[src/rtl/vc_input_unit.sv]
// Router input unit: per-VC flit FIFOs behind a packet-framing write filter, a
// per-VC IDLE/VA/ACTIVE packet FSM with XY routing, and a registered output flit.
module vc_input_unit #(
  parameter int VC_NUM           = 2,
  parameter int VC_SIZE          = (VC_NUM > 1) ? $clog2(VC_NUM) : 1,
  parameter int BUFFER_SIZE      = 8,
  parameter int ON_OFF_THRESHOLD = 2,
  parameter int MESH_SIZE_X      = 4,
  parameter int MESH_SIZE_Y      = 4,
  parameter int DEST_X_W         = (MESH_SIZE_X > 1) ? $clog2(MESH_SIZE_X) : 1,
  parameter int DEST_Y_W         = (MESH_SIZE_Y > 1) ? $clog2(MESH_SIZE_Y) : 1,
  parameter int X_CURRENT        = MESH_SIZE_X / 2,
  parameter int Y_CURRENT        = MESH_SIZE_Y / 2,
  parameter int PAYLOAD_W        = 16,
  parameter int DROP_CNT_W       = 8,
  parameter int PORT_W           = 3,
  parameter int FLIT_W           = 2 + VC_SIZE + DEST_X_W + DEST_Y_W + PAYLOAD_W
) (
  input  logic                     clk,
  input  logic                     rst_n,
  input  logic [FLIT_W-1:0]        data_i,
  input  logic                     valid_flit_i,
  input  logic [VC_NUM*VC_SIZE-1:0] vc_new_i,
  input  logic [VC_NUM-1:0]        vc_valid_i,
  input  logic [VC_SIZE-1:0]       vc_sel_i,
  input  logic                     valid_sel_i,
  output logic [FLIT_W-1:0]        flit_o,
  output logic                     valid_flit_o,
  output logic [VC_NUM-1:0]        on_off_o,
  output logic [VC_NUM-1:0]        vc_request_o,
  output logic [VC_NUM*PORT_W-1:0] out_port_o,
  output logic [VC_NUM-1:0]        vc_allocatable_o,
  output logic [VC_NUM-1:0]        is_full_o,
  output logic [VC_NUM-1:0]        is_empty_o,
  output logic [DROP_CNT_W-1:0]    drop_cnt_o,
  output logic [VC_NUM*2-1:0]      vc_state_o
);

  // Flit layout, MSB first: label[1:0] | vc_id | x_dest | y_dest | payload.
  localparam int Y_LSB   = PAYLOAD_W;
  localparam int X_LSB   = Y_LSB + DEST_Y_W;
  localparam int VC_LSB  = X_LSB + DEST_X_W;
  localparam int LBL_LSB = VC_LSB + VC_SIZE;
  localparam int PTR_W   = $clog2(BUFFER_SIZE);
  localparam int CNT_W   = PTR_W + 1;

  localparam logic [1:0] LBL_HEAD     = 2'b00;
  localparam logic [1:0] LBL_BODY     = 2'b01;
  localparam logic [1:0] LBL_TAIL     = 2'b10;
  localparam logic [1:0] LBL_HEADTAIL = 2'b11;

  localparam logic [PORT_W-1:0] PORT_LOCAL = 3'd0;
  localparam logic [PORT_W-1:0] PORT_NORTH = 3'd1;
  localparam logic [PORT_W-1:0] PORT_SOUTH = 3'd2;
  localparam logic [PORT_W-1:0] PORT_WEST  = 3'd3;
  localparam logic [PORT_W-1:0] PORT_EAST  = 3'd4;

  localparam logic [1:0] ST_IDLE   = 2'd0;
  localparam logic [1:0] ST_VA     = 2'd1;
  localparam logic [1:0] ST_ACTIVE = 2'd2;

  localparam logic [DEST_X_W-1:0] X_CUR    = DEST_X_W'(X_CURRENT);
  localparam logic [DEST_Y_W-1:0] Y_CUR    = DEST_Y_W'(Y_CURRENT);
  localparam logic [CNT_W-1:0]    FULL_CNT = CNT_W'(BUFFER_SIZE);

  // Handshakes: vc_request_o[v] is held for as long as VC v sits in VA and a
  // vc_valid_i[v] strobe only takes effect there; a valid_sel_i/vc_sel_i read
  // strobe pops only when the selected VC is ACTIVE and non-empty.

  logic [FLIT_W-1:0]   mem_q      [VC_NUM][BUFFER_SIZE];
  logic [PTR_W-1:0]    wr_ptr_q   [VC_NUM];
  logic [PTR_W-1:0]    wr_ptr_d   [VC_NUM];
  logic [PTR_W-1:0]    rd_ptr_q   [VC_NUM];
  logic [PTR_W-1:0]    rd_ptr_d   [VC_NUM];
  logic [CNT_W-1:0]    cnt_q      [VC_NUM];
  logic [CNT_W-1:0]    cnt_d      [VC_NUM];
  logic [1:0]          state_q    [VC_NUM];
  logic [1:0]          state_d    [VC_NUM];
  logic [PORT_W-1:0]   out_port_q [VC_NUM];
  logic [PORT_W-1:0]   out_port_d [VC_NUM];
  logic [VC_SIZE-1:0]  vc_new_q   [VC_NUM];
  logic [VC_SIZE-1:0]  vc_new_d   [VC_NUM];
  logic [FLIT_W-1:0]   front      [VC_NUM];
  logic [VC_NUM-1:0]   in_pkt_q, in_pkt_d;
  logic [VC_NUM-1:0]   on_off_q, on_off_d;
  logic [VC_NUM-1:0]   framing_ok, wr_en, pop;
  logic [FLIT_W-1:0]   flit_o_q, flit_o_d;
  logic                valid_flit_o_q, valid_flit_o_d;
  logic [DROP_CNT_W-1:0] drop_cnt_q, drop_cnt_d;
  logic [VC_SIZE-1:0]  wr_vc;
  logic [1:0]          wr_label;

  function automatic logic [PORT_W-1:0] xy_route(input logic [FLIT_W-1:0] f);
    logic [DEST_X_W-1:0] xd;
    logic [DEST_Y_W-1:0] yd;
    xd = f[X_LSB +: DEST_X_W];
    yd = f[Y_LSB +: DEST_Y_W];
    if (xd > X_CUR)      xy_route = PORT_EAST;
    else if (xd < X_CUR) xy_route = PORT_WEST;
    else if (yd > Y_CUR) xy_route = PORT_SOUTH;
    else if (yd < Y_CUR) xy_route = PORT_NORTH;
    else                 xy_route = PORT_LOCAL;
  endfunction

  always_comb begin
    for (int v = 0; v < VC_NUM; v++) begin
      front[v] = mem_q[v][rd_ptr_q[v]];
    end
  end

  always_comb begin
    wr_vc          = data_i[VC_LSB +: VC_SIZE];
    wr_label       = data_i[LBL_LSB +: 2];
    flit_o_d       = flit_o_q;
    valid_flit_o_d = 1'b0;
    drop_cnt_d     = drop_cnt_q;
    in_pkt_d       = in_pkt_q;
    on_off_d       = on_off_q;
    framing_ok     = '0;
    wr_en          = '0;
    pop            = '0;
    for (int v = 0; v < VC_NUM; v++) begin
      wr_ptr_d[v]   = wr_ptr_q[v];
      rd_ptr_d[v]   = rd_ptr_q[v];
      cnt_d[v]      = cnt_q[v];
      state_d[v]    = state_q[v];
      out_port_d[v] = out_port_q[v];
      vc_new_d[v]   = vc_new_q[v];

      pop[v] = valid_sel_i && (vc_sel_i == VC_SIZE'(v)) &&
               (state_q[v] == ST_ACTIVE) && (cnt_q[v] != '0);

      // Packet framing: heads only between packets, body/tail only inside one.
      framing_ok[v] = in_pkt_q[v] ? ((wr_label == LBL_BODY) || (wr_label == LBL_TAIL))
                                  : ((wr_label == LBL_HEAD) || (wr_label == LBL_HEADTAIL));
      wr_en[v] = valid_flit_i && (wr_vc == VC_SIZE'(v)) && framing_ok[v] &&
                 ((cnt_q[v] != FULL_CNT) || pop[v]);

      if (wr_en[v]) begin
        wr_ptr_d[v] = wr_ptr_q[v] + PTR_W'(1);
        if (wr_label == LBL_HEAD)      in_pkt_d[v] = 1'b1;
        else if (wr_label == LBL_TAIL) in_pkt_d[v] = 1'b0;
      end
      if (pop[v]) rd_ptr_d[v] = rd_ptr_q[v] + PTR_W'(1);
      case ({wr_en[v], pop[v]})
        2'b10:   cnt_d[v] = cnt_q[v] + CNT_W'(1);
        2'b01:   cnt_d[v] = cnt_q[v] - CNT_W'(1);
        default: cnt_d[v] = cnt_q[v];
      endcase

      case (state_q[v])
        ST_IDLE: begin
          if ((cnt_q[v] != '0) && ((front[v][LBL_LSB +: 2] == LBL_HEAD) ||
                                   (front[v][LBL_LSB +: 2] == LBL_HEADTAIL))) begin
            state_d[v]    = ST_VA;
            out_port_d[v] = xy_route(front[v]);
          end
        end
        ST_VA: begin
          if (vc_valid_i[v]) begin
            state_d[v]  = ST_ACTIVE;
            vc_new_d[v] = vc_new_i[v*VC_SIZE +: VC_SIZE];
          end
        end
        ST_ACTIVE: begin
          if (pop[v]) begin
            flit_o_d                      = front[v];
            flit_o_d[VC_LSB +: VC_SIZE]   = vc_new_q[v];
            valid_flit_o_d                = 1'b1;
            if ((front[v][LBL_LSB +: 2] == LBL_TAIL) ||
                (front[v][LBL_LSB +: 2] == LBL_HEADTAIL)) begin
              state_d[v] = ST_IDLE;
            end
          end
        end
        default: state_d[v] = ST_IDLE;
      endcase

      on_off_d[v] = (BUFFER_SIZE - int'(cnt_d[v])) > ON_OFF_THRESHOLD;
    end
    // A flit that reaches no FIFO was discarded by framing, fullness or VC id.
    if (valid_flit_i && (wr_en == '0) && (drop_cnt_q != '1)) begin
      drop_cnt_d = drop_cnt_q + DROP_CNT_W'(1);
    end
  end

  always_ff @(posedge clk or negedge rst_n) begin
    if (!rst_n) begin
      for (int v = 0; v < VC_NUM; v++) begin
        wr_ptr_q[v]   <= '0;
        rd_ptr_q[v]   <= '0;
        cnt_q[v]      <= '0;
        state_q[v]    <= ST_IDLE;
        out_port_q[v] <= PORT_LOCAL;
        vc_new_q[v]   <= '0;
      end
      in_pkt_q       <= '0;
      on_off_q       <= '1;
      flit_o_q       <= '0;
      valid_flit_o_q <= 1'b0;
      drop_cnt_q     <= '0;
    end else begin
      for (int v = 0; v < VC_NUM; v++) begin
        wr_ptr_q[v]   <= wr_ptr_d[v];
        rd_ptr_q[v]   <= rd_ptr_d[v];
        cnt_q[v]      <= cnt_d[v];
        state_q[v]    <= state_d[v];
        out_port_q[v] <= out_port_d[v];
        vc_new_q[v]   <= vc_new_d[v];
      end
      in_pkt_q       <= in_pkt_d;
      on_off_q       <= on_off_d;
      flit_o_q       <= flit_o_d;
      valid_flit_o_q <= valid_flit_o_d;
      drop_cnt_q     <= drop_cnt_d;
    end
  end

  // Storage carries no reset; occupancy is tracked solely by the pointers.
  always_ff @(posedge clk) begin
    for (int v = 0; v < VC_NUM; v++) begin
      if (wr_en[v]) mem_q[v][wr_ptr_q[v]] <= data_i;
    end
  end

  always_comb begin
    for (int v = 0; v < VC_NUM; v++) begin
      vc_request_o[v]                  = (state_q[v] == ST_VA);
      out_port_o[v*PORT_W +: PORT_W]   = out_port_q[v];
      is_empty_o[v]                    = (cnt_q[v] == '0);
      is_full_o[v]                     = (cnt_q[v] == FULL_CNT);
      vc_allocatable_o[v]              = (state_q[v] == ST_IDLE) && (cnt_q[v] == '0);
      vc_state_o[v*2 +: 2]             = state_q[v];
    end
  end

  assign flit_o       = flit_o_q;
  assign valid_flit_o = valid_flit_o_q;
  assign on_off_o     = on_off_q;
  assign drop_cnt_o   = drop_cnt_q;

endmodule

[config.mk]
export PLATFORM = asap7
export DESIGN_NAME = vc_input_unit
export DESIGN_NICKNAME = d
export VERILOG_FILES = /design/src/rtl/vc_input_unit.sv
export SDC_FILE = /design/constraint.sdc
export NUM_CORES = 1
export LEC_CHECK = 0
export ABC_AREA = 1
export BUFFER_PORTS_ARGS = -buffer_cell BUFx2_ASAP7_75t_R
export CELL_PAD_IN_SITES_DETAIL_PLACEMENT = 1
export CELL_PAD_IN_SITES_GLOBAL_PLACEMENT = 1
export CORE_ASPECT_RATIO = 0.5
export CORE_MARGIN = 1
export CORE_UTILIZATION = 54
export CORNER = TC
export DETAILED_ROUTE_END_ITERATION = 10
export HOLD_SLACK_MARGIN = 15.0
export PLACE_DENSITY = 0.95
export SKIP_CTS_REPAIR_TIMING = 1
export SLEW_MARGIN = 20
export SYNTH_ARGS = -nofsm -noshare
export SYNTH_HDL_FRONTEND = slang
export SYNTH_SLANG_ARGS = --single-unit
export TNS_END_PERCENT = 50
[constraint.sdc]
# times in ps, capacitances in fF
create_clock -name clk -period 736 [get_ports clk]
set_clock_uncertainty 5 [all_clocks]
set_input_delay 36.8 -clock clk [delete_from_list [all_inputs] [get_ports clk]]
set_output_delay 36.8 -clock clk [all_outputs]
set_load 0.5 [all_outputs]
==> reports/results.txt, run 1 <==
global route hottest layer: M2
VDD IR max: 3690 uV
global-route wire length before repair: 10500 microns
drt pass-1 iters: 4
Max-Cap Viols: 0
number of CTS-inserted buffers: 21
largest buffer count on any clock path: 3
Num Clock Sinks: 420
largest cells by area after synthesis: DFFHQNx1 34%, NAND2x1 12%, AO21x1 12%
flop2flop setup slack: 250 ps
leakage: 0.260 uW
total track usage: 0.123
setup tns final: 0 ps
post-synthesis async set-or-reset flop share: 0.162
CTS tree: built
nets@finish: 2609
Routed WL: 7250 microns
syn_area_per_cell: 0.125 sq um
routed len/inst: 2.64 microns
Synth area leader: DFFHQNx1
Die H: 18.8 microns
Setup Viol. Count Final: 0
Worst Setup End Kind: register
GR Util M4: 0.0201
Top FF cell, synth: DFFHQNx1
Clk pin slew, worst setup/hold paths: 19 ps
sequential element share of the synthesized area: 0.423
insertion delay to the later sink of the worst-skew pair: 98 ps
Mapped Area: 304 sq um
final core utilization: 0.585
Via Count: 21459
worst path required time: 815 ps
Port-buffer cells: 83
Max FO, Critical Path: 28
Peak Freq: 2060 MHz
hold wc startpoint: data_i[22]
share of the synthesized area in the top cell type: 0.338
core area: 551 sq um
RR Startpoint: cnt_q[1]
critical path arrival: 565 ps
RSZ-0062 raised after global routing: false
area grow syn2layout: 6.20%
synth unique cells: 34
post-DP HPWL: 4310 microns
fin crit period: 486 ps
largest net degree at the start of global routing: 90
vias in the first global route: 19624
Power per Cell Area: 11300 mW/mm^2
Antenna Nets Post-Route: 0
Die W: 35.5 microns
CTS H-Tree Depth: 1
synthesized flop and latch total: 420
fin crit share: 0.660
Via density: 7.82
residual DRC count: 0
Die ar.: 667 sq um
M3 usage: 0.268
share of cells above drive strength 1: 0.182
final hold violation count: 0
I/O pins: 84
outcome: complete, no violations
max-slew violation count: 0
Worst-Margin Slew: 259 ps
Hold Crit Class: input port to register
Fillers: 3945
Post-Synthesis Cells: 2429
total grt overflow: 0
# diodes: 0
Clk Tree Root Cell: BUFx8
Worst setup SP type: register
Initial DRC Count: 469
initial core utilization: 0.551
relative slew slack: 0.192
row count: 61
crit path from: cnt_q[1]
gpl congestion: 0.572
CP Class: register to register
Syn. warnings: 1
M2 Usage GRT: 0.293
[power breakdown]
group | internal (uW) | switching (uW)
combinational | 777 | 926
sequential | 1260 | 218
clock | 233 | 240
total | 2270 | 1380
[critical path, stage by stage (launching register included)]
cell and delay, ps:
DFFASRHQNx1 86, NAND2x2 35, NOR3x2 19, NAND2x1 28, INVx2 19, NOR2x2 21
NAND2x2 18, OR3x1 96, BUFx6f 58, NAND2x1 32, OAI21x1 15
[cell families after synthesis]
family                     count (synthesis)  share of synthesized area
AOI/OAI and AO/OA                        884                      0.295
buffers and inverters                    554                      0.106
and+or+nand+nor                          544                      0.162
DFF                                      420                      0.423
xor gates and xnor gates                  24                     0.0127
adders and majority gates                  2                    0.00134
other                                      1                   0.000144
[metrics by stage]
stage / cell area [sq um] / setup WS [ps] / instances / power, uW / hold WS (ps)
2_1_floorplan: 307 / 374 / 2496 / 2930 / 5.13
3_3_place_gp: 305 / 259 / 2584 / 3090 / 51.2
3_5_place_dp: 305 / 259 / 2586 / 3130 / 52.1
4_1_cts: 314 / 259 / 2624 / 3600 / -47.1
5_1_grt: 323 / 242 / 2743 / 3760 / 14.4
6_report: 323 / 250 / 2743 / 3650 / 17.1
[synth_stat cells (all sizes together) (2+ instances only)]
cell	instances
XNOR2	2
XOR2	22
AND3	8
NOR2	43
FA	2
AND4	2
NAND2	432
OA21	122
AOI21	29
AOI211	4
BUF	174
DFFASRHQN	68
AO21	414
OAI21	310
NAND3	6
NOR3	2
AND2	29
AO221	2
OAI22	2
INV	380
DFFHQN	352
OR3	21
[placed cells by master (no fill, tap or decap), types with 2 or more instances in the layout]
cell type    instances
DFFHQNx1           352
BUFx6f              10
INVx3                7
INVx1              369
NOR2x2               6
FAx1                 2
XOR2x2              22
BUFx3               21
AO21x1             414
AND3x1               8
OR3x1               21
OA21x2             122
BUFx12f              2
DFFASRHQNx1         68
INVx2               10
TIEHIx1             68
OAI21x1            310
BUFx4f               4
AOI211x1             4
BUFx16f             18
BUFx8                3
NOR2x1              37
BUFx24               2
AO221x1              2
OAI22x1              2
AOI21x1             29
BUFx2              199
NAND3x1              6
AND2x2              29
NAND2x2             10
AND4x1               2
NAND2x1            422
[metal layers]
layer,routed length (microns),vias up,share of wire
M1,-,7899,-
M2,2560,12047,0.35
M3,3710,1400,0.51
M4,875,113,0.12
M5,112,0,0.015
M6,0,0,0
M7,0,-,0
[sequential cells by signal (all words and copies together), names as in the netlist]
register	cells
vc_new_q	2
in_pkt_q	2
flit_o	23
on_off_o	2
out_port_o	6
valid_flit_o	1
wr_ptr_q	6
cnt_q	8
rd_ptr_q	6
mem_q	352
vc_state_o	4
drop_cnt_o	8
[final timing paths]
check	end	cells past startpoint
hold reg to reg	flit_o[7]	1
min in group asynchronous	on_off_o[0]	7
max in group asynchronous	flit_o[3]	7
setup / recovery	mem_q[0][332]	10
setup reg to reg	mem_q[0][332]	10
hold / removal	mem_q[0][22]	4
[cell type report]
class,instances,area [sq um],area share
multi-input cells,1454,143,0.444
flip-flops and latches,420,128,0.398
repair buffers,230,18.2,0.0563
inverters,380,16.8,0.0521
clock buffers,30,8.00,0.0248
well taps,153,4.46,0.0138
tie cells,68,2.97,0.00922
clock inverters,8,0.671,0.00208
(Power assumes the default switching activity.)
==> inputs of run 2 (changes only) <==
Settings changed: CORE_UTILIZATION 54 to 50, PLACE_DENSITY 0.95 to 0.93.
Clock period 736 ps to 485 ps, I/O delays scaled along.
==> run 2 against run 1 <==
Critical path depth stayed put. Maximum frequency increased by 14%. Critical endpoint is now mem_q[0][234]. Non-clock buffer count increased by 33. Worst hold slack worse by 0.54 ps.
==> reports/results.txt, run 2 (synthesis gave the netlist of run 1 again) <==
RSZ-0062 raised after global routing: false
Hold Crit Class: input port to register
commonest non-fill, non-tap cell in the layout: NAND2x1
Setup WS post-layout: 57.6 ps (-192 ps)
global-route wire length before repair: 10200 microns (-3.6%)
final hold violation count: 0 (unchanged)
gpl congestion: 0.567 (-0.87%)
M2 WL: 2540 microns (-0.74%)
# diodes: 0 (unchanged)
Max FO, Critical Path: 44 (+57%)
Initial DRC Count: 437 (-6.8%)
VDD IR max: 6720 uV (+82%)
relative slew slack: 0.347 (+0.156)
Final Cell Area: 326 sq um (+0.88%)
CTS tree: built
WL M3: 3430 microns (-7.6%)
crit path from: cnt_q[1]
R2R depth: 10 (unchanged)
residual DRC count: 0 (unchanged)
setup tns final: 0 ps (unchanged)
DR WL M4: 806 microns (-7.9%)
commonest non-fill, non-tap cells in the layout: 422 x NAND2x1, 414 x AO21x1, 371 x INVx1
crit path capture: mem_q[0][234]
flop2flop setup slack: 58 ps (-192 ps)
Max-Cap Viols: 0 (unchanged)
post-DP HPWL: 4220 microns (-2.2%)
Worst-Margin Slew: 209 ps (-49.8 ps)
area grow syn2layout: 7.13%
total track usage: 0.109 (-0.0144)
total grt overflow: 0 (unchanged)
insertion delay to the later sink of the worst-skew pair: 95 ps (-3 ps)
fin crit period: 427 ps (-58.7 ps)
initial core utilization: 0.505 (-0.0462)
Die H: 19.4 microns (+3.5%)
Port-buffer cells: 83 (unchanged)
outcome: complete, no violations
Die W: 36.9 microns (+3.7%)
Clk pin slew, worst setup/hold paths: 20 ps (about the same)
dpl ws: 80.5 ps (-179 ps)
Tot Pwr: 5500 uW (+51%)
Routed WL: 6870 microns (-5.3%)
number of CTS-inserted buffers: 21 (unchanged)
share of cells above drive strength 1: 0.191 (+0.00953)
routed len/inst: 2.47 microns (-6.7%)
Setup Viol. Count Final: 0 (unchanged)
Via Count: 21215 (-1.1%)
largest buffer count on any clock path: 3 (unchanged)
I/O pins: 84 (unchanged)
Num Clock Sinks: 420 (unchanged)
Via density: 7.62 (-2.6%)
Clk Tree Root Cell: BUFx8
leakage: 0.263 uW (+0.98%)
Worst setup SP type: register
Worst Setup End Kind: register
CP Class: register to register
fin crit share: 0.881 (+0.221)
Peak Freq: 2340 MHz (+14%)
drt pass-1 iters: 4 (unchanged)
Reg area: 128 sq um (unchanged)
nets@finish: 2642 (+1.3%)
CTS H-Tree Depth: 1 (unchanged)
Multi-input gate area: 143 sq um (unchanged)
RR Startpoint: cnt_q[1]
vias in the first global route: 19275 (-1.8%)
Antenna Nets Post-Route: 0 (unchanged)
row count: 64 (+4.9%)
core area: 602 sq um (+9.1%)
Die ar.: 716 sq um (+7.3%)
placed cell areas: 307 sq um (+0.63%)
worst path required time: 560 ps (-255 ps)
max-slew violation count: 0 (unchanged)
largest net degree at the start of global routing: 90 (unchanged)
Hold WS: 16.6 ps (-0.535 ps)
Fillers: 4141 (+5.0%)
critical path arrival: 503 ps (-62 ps)
Largest register FFs: 352 (unchanged)
RR Endpoint: mem_q[0][234]
Power per Cell Area: 16900 mW/mm^2 (+49%)
-- run 2: cell types whose count changed in the layout (fill, tap and decap cells not counted), moves of 2 or more --
cell     previous run  this run
BUFx3              21        26
BUFx24              2         0
BUFx4f              4         2
INVx2              10         8
BUFx2             199       221
BUFx12f             2         0
BUFx6f             10        16
INVx1             369       371
BUFx10              1         5
-- run 2: routing by layer --
metal  share of wire  global-route usage  up-vias
M2              0.37               0.271    11943
M6            0.0012                   0        0
M5             0.013             0.00966        5
M7                 0                   0        -
M4              0.12              0.0203      100
M3              0.50               0.225     1202
M1                 -                   -     7965
-- run 2: worst min path at each step --
stage,endpoint,cells past startpoint,slack (ps),from
finish,flit_o[18],6,17,valid_sel_i
CTS,drop_cnt_o[1],1,-57,rst_n
detailed placement,drop_cnt_o[1],1,44,rst_n
global route,flit_o[18],6,15,valid_sel_i
global placement,drop_cnt_o[2],1,44,rst_n
floorplan,on_off_o[0],0,-7,rst_n
-- run 2: layout make-up --
class                           count  share of cell area
Timing Repair Buffer              263              0.0636
Tap cell                          161              0.0144
Multi-Input combinational cell   1454               0.440
Clock buffer                       29              0.0237
Inverter                          380              0.0516
Clock inverter                      9             0.00309
Sequential cell                   420               0.394
Tie cell                           68             0.00914
-- run 2: metrics by stage --
| step | utilization | cells |
|---|---|---|
| global route | 0.541 | 2784 |
| detailed placement | 0.510 | 2608 |
| floorplan | - | 2496 |
| global placement | 0.510 | 2608 |
| CTS | 0.524 | 2646 |
| finish | 0.541 | 2784 |
-- run 2: worst max-delay path: stages (launching register included) --
cell and delay, ps:
DFFASRHQNx1 86, NAND2x2 35, NOR3x2 19, NAND2x1 27
INVx2 18, NOR2x2 22, NAND2x2 19, OR3x1 31
BUFx3 64, NAND2x1 43, OAI21x1 17
-- run 2: power breakdown --
part	switching, uW	leakage [uW]	internal [uW]
Sequential	308	0.0913	1910
Combinational	1390	0.158	1190
Clock	363	0.0129	343
